`config.mk`:
```
export PLATFORM = asap7
export DESIGN_NAME = prog_clock_divider
export DESIGN_NICKNAME = d
export VERILOG_FILES = /design/src/rtl/prog_clock_divider.sv
export SDC_FILE = /design/constraint.sdc
export NUM_CORES = 1
export LEC_CHECK = 0
export ABC_AREA = 1
export BUFFER_PORTS_ARGS = -buffer_cell BUFx2_ASAP7_75t_R
export CAP_MARGIN = 20
export CORE_MARGIN = 1.5
export CORE_UTILIZATION = 30
export CORNER = BC
export CTS_BUF_LIST = BUFx16f_ASAP7_75t_R
export CTS_CLUSTER_SIZE = 14
export DETAILED_ROUTE_END_ITERATION = 12
export GPL_TIMING_DRIVEN = 0
export PLACE_DENSITY_LB_ADDON = 0.05
export SETUP_SLACK_MARGIN = 2.0
export SYNTH_ARGS = -nofsm -noshare
export SYNTH_HDL_FRONTEND = slang
export SYNTH_SLANG_ARGS = --single-unit
```
`constraint.sdc`:
```
# times in ps, capacitances in fF
create_clock -name clk -period 2160 [get_ports clk]
set_input_delay 432 -clock clk [delete_from_list [all_inputs] [get_ports clk]]
set_output_delay 432 -clock clk [all_outputs]
set_load 3 [all_outputs]
```
`src/rtl/prog_clock_divider.sv`:
```
// Multi-channel programmable clock divider with shadowed, wrap-aligned reconfiguration.
// Optional per-channel rising-edge tick output when CLKDIV_TICK_EN is defined.
module prog_clock_divider #(
    parameter int NUM_CH         = 4,
    parameter int CNT_WIDTH      = 24,
    parameter int DEFAULT_PERIOD = 12000000,
    parameter int DEFAULT_HIGH   = 6000000,
    localparam int CH_W          = (NUM_CH > 1) ? $clog2(NUM_CH) : 1
) (
    input  logic                 clk,
    input  logic                 rst,
    input  logic [NUM_CH-1:0]    en,
    input  logic                 sync,
    input  logic                 cfg_valid,
    output logic                 cfg_ready,
    input  logic [CH_W-1:0]      cfg_ch,
    input  logic [CNT_WIDTH-1:0] cfg_period,
    input  logic [CNT_WIDTH-1:0] cfg_high,
    output logic                 cfg_err,
    output logic [NUM_CH-1:0]    clk_out
`ifdef CLKDIV_TICK_EN
    ,
    output logic [NUM_CH-1:0]    tick
`endif
);

    logic [CNT_WIDTH-1:0] cnt       [NUM_CH];
    logic [CNT_WIDTH-1:0] period    [NUM_CH];
    logic [CNT_WIDTH-1:0] high      [NUM_CH];
    logic [CNT_WIDTH-1:0] sh_period [NUM_CH];
    logic [CNT_WIDTH-1:0] sh_high   [NUM_CH];
    logic [NUM_CH-1:0]    pend;

    logic                 ch_ok;
    logic                 cfg_legal;
    logic                 accept;
    logic [NUM_CH-1:0]    wrap;
    logic [NUM_CH-1:0]    load;
    logic [NUM_CH-1:0]    apply;

    // Out-of-range channels have no pending bit; they are always ready so the
    // handshake completes and the request can be flagged as an error.
    always_comb begin
        ch_ok     = (32'(cfg_ch) < 32'(NUM_CH));
        cfg_ready = ch_ok ? !pend[cfg_ch] : 1'b1;
        cfg_legal = ch_ok
                    && (cfg_period >= CNT_WIDTH'(2))
                    && (cfg_high >= CNT_WIDTH'(1))
                    && (cfg_high < cfg_period);
        accept    = cfg_valid && cfg_ready;
    end

    always_comb begin
        wrap  = '0;
        load  = '0;
        apply = '0;
        for (int unsigned i = 0; i < NUM_CH; i++) begin
            wrap[i]  = en[i] && (cnt[i] == period[i] - CNT_WIDTH'(1));
            load[i]  = accept && cfg_legal && (cfg_ch == CH_W'(i));
            apply[i] = pend[i] && (sync || !en[i] || wrap[i]);
        end
    end

    always_ff @(posedge clk or posedge rst) begin
        if (rst) begin
            for (int unsigned i = 0; i < NUM_CH; i++) begin
                cnt[i]       <= '0;
                period[i]    <= CNT_WIDTH'(DEFAULT_PERIOD);
                high[i]      <= CNT_WIDTH'(DEFAULT_HIGH);
                sh_period[i] <= '0;
                sh_high[i]   <= '0;
            end
            pend    <= '0;
            clk_out <= '0;
            cfg_err <= 1'b0;
`ifdef CLKDIV_TICK_EN
            tick    <= '0;
`endif
        end else begin
            cfg_err <= accept && !cfg_legal;
            for (int unsigned i = 0; i < NUM_CH; i++) begin
                // load and apply are exclusive: load needs pend clear, apply needs it set.
                if (load[i]) begin
                    sh_period[i] <= cfg_period;
                    sh_high[i]   <= cfg_high;
                    pend[i]      <= 1'b1;
                end else if (apply[i]) begin
                    period[i]    <= sh_period[i];
                    high[i]      <= sh_high[i];
                    pend[i]      <= 1'b0;
                end

                if (!en[i] || sync || wrap[i])
                    cnt[i] <= '0;
                else
                    cnt[i] <= cnt[i] + CNT_WIDTH'(1);

                clk_out[i] <= en[i] && (cnt[i] < high[i]);
`ifdef CLKDIV_TICK_EN
                tick[i]    <= en[i] && (cnt[i] < high[i]) && !clk_out[i];
`endif
            end
        end
    end

endmodule

```
==> run metrics <==
Post-Syn Area between 400 and 500 um^2; commonest non-fill, non-tap cell in the layout NAND2x1; drt wl/cell roughly 2.8 um; Starting Density between 30% and 40%; post-cts sizing count 0; CTS root buffer BUFx16f; P_sw between 0.0005 and 0.0006 W; Core Util, Final approximately a third; vias in the first global route just under 30,000; CP max FO 7; largest net degree at the start of global routing 54; gpl congestion ~0.56; # fillers around 8,400; Worst Setup Slack, final 1152 ps; required time of the critical path around 1700 ps; antenna-violating nets left 0; fin crit share 46.68%; cts hold-fix bufs 0; Worst Hold Class reg2reg; CTS Buffer Depth 3; Comb pwr share between 30% and 40%; Final Skew 7.588 ps; Total GRT Usage around 8%; Die Wd 43.73 um; first-pass GRT wire length ~19,000 um; post-synth cell types 43; Non-Filler Instances about 4,700; Die ar. 1913 um^2; crit start category input port; number of max-cap violations 0; main flop type after synthesis DFFASRHQNx1; share of cells above drive strength 1 about 14%; worst path cell trace BUFx2 > INVx1 > NOR2x1 > INVx1 > OAI22x1 > AOI221x1 > BUFx2; Post-CTS Setup Repair Bufs 0; WS Path Type in2out; Crit. End Element output pin; CTS Buf Count 40; H-Tree Depth 2; CP arrival approximately 580 ps; vias post-DR about 32,000; Setup violations, final 0; CP max stage cell BUFx2; Rows 150; Async S/R FF share, synth 100.0%; Placed Cells 4,642; switching share of power around two fifths; crit path buf inv count 4; pre-CTS setup slack roughly 1100 ps; WHS between 30 and 40 ps; Layout area overhead 9.997%; Int Pwr slightly above 0.0008 W; Yosys warning count 1; I/O pin cnt 64; Slew Viols, Final 0; Syn Area/Cell around 0.13 um^2; drt initial violations 575; fmax between 0.9 and 1 GHz; Top Family by Delay on Critical Path buffers and inverters; CTS tree built; Clk pwr share 22.6%; Pleak around 270 nW; Flop pwr share a little under two fifths; port buffer count 14; PwrDens about 2500 nW/um^2; CP peak stage delay roughly 29 ps; Vias/cell a little under 7; clock transition at the registers of the reported paths ~9.9 ps; RSZ-0062 raised after global routing false; clk sinks 489; register area share after synthesis roughly 37%; FF+latch count, synth around 500; Max-slew headroom 58.71%; DRC 0; VDD IR max about 0.86 mV; clock latency at the later pin of the worst-skew pair around 67 ps; fin nets between 4,000 and 5,000; Slew @ Worst Pin about 130 ps; DRT Pass-1 Iters 4; HPWL after DPL between 10,000 and 15,000 um; die height approximately 44 um; grt total ovfl 0; commonest non-fill, non-tap cells in the layout 660 x NAND2x1, 637 x INVx1, 489 x DFFASRHQNx1, 489 x TIEHIx1, 334 x NAND3x1; Period minus WS final 1008 ps; cells after synthesis about 3,800; ANT cells 0; core area ~1600 um^2; total routed wirelength ~13,000 um; outcome completed; Hold Fails Final Rpt 0
==> logic make-up (layout without fill, tap and decap cells) <==
logic type	after synthesis	count (layout)	share of synthesized area [%]
other cells	1	489	0.008787
flops	489	489	37.24
xor+xnor	162	162	5.222
fa+ha+maj	22	22	0.5799
simple gates	1572	1572	33.53
compound gates	637	637	13.88
buf+inv	871	937	9.546
==> sequential cells by signal (all words and copies together), names as in the netlist <==
signal / flops
high: 96
cnt: 96
clk_out: 4
pend: 4
cfg_err: 1
period: 96
sh_high: 96
sh_period: 96
==> cell type report <==
| class | instances | area (um^2) | share of cell area, % |
|---|---|---|---|
| Multi-Input combinational cell | 2393 | 264.8 | 48.37 |
| Tap cell | 376 | 10.96 | 2.002 |
| Clock inverter | 1 | 0.04374 | 0.007989 |
| Inverter | 639 | 28.01 | 5.115 |
| Sequential cell | 489 | 185.4 | 33.86 |
| Timing Repair Buffer | 24 | 4.228 | 0.7722 |
| Tie cell | 489 | 21.39 | 3.906 |
| Buffer | 232 | 19.54 | 3.568 |
| Clock buffer | 41 | 13.15 | 2.402 |
==> final timing paths <==
check / slack [ps] / cells after the start / start / endpoint
hold / removal: 38 / 1 / pend[2] / pend[2]
setup / recovery: 1152 / 7 / cfg_ch[0] / cfg_ready
hold reg to reg: 38 / 1 / pend[2] / pend[2]
min in group asynchronous: 380 / 2 / rst / cnt[21]
setup reg to reg: 1799 / 15 / period[73] / high[78]
max in group asynchronous: 1534 / 5 / rst / high[83]
==> metrics by stage <==
step	cell area (um^2)	total power (W)	TNS, ps
2_1_floorplan	519.1	0.001010	0
3_5_place_dp	534.3	0.001062	0
4_1_cts	547.5	0.001373	0
6_report	547.5	0.001358	0
5_1_grt	547.5	0.001415	0
3_3_place_gp	531.1	0.001081	-11903
==> metal layers <==
metal | wire [um] | global-route usage, % | up-vias
M3 | 6455 | 16.66 | 852
M5 | 351 | 1.581 | 3
M2 | 5768 | 20.13 | 18990
M4 | 665 | 1.699 | 126
M1 | - | - | 12330
M6 | 9 | 0 | 0
M7 | 0 | 0 | -
==> power by group through the flow <==
| stage | logic (W) | clock network [W] | registers (W) |
|---|---|---|---|
| finish | 0.000538 | 0.000307 | 0.000512 |
| global route | 0.000569 | 0.000325 | 0.000521 |
| CTS | 0.000543 | 0.000314 | 0.000515 |
| global placement | 0.000538 | 0 | 0.000543 |
| floorplan | 0.000491 | 0 | 0.000519 |
| detailed placement | 0.000542 | 0 | 0.000520 |
==> cell usage after synthesis, drive strengths merged, types with 31 or more instances <==
cell type	number	area, um^2
AOI21	104	12.13
AND3	117	10.24
OAI21	214	24.96
NAND2	669	59.05
XOR2	110	17.66
BUF	232	19.54
XNOR2	52	8.340
NAND3	335	53.86
AO21	229	20.03
NOR3	31	5.103
NOR2	329	29.89
DFFASRHQN	489	185.4
INV	639	27.98
(Power assumes the default switching activity.)
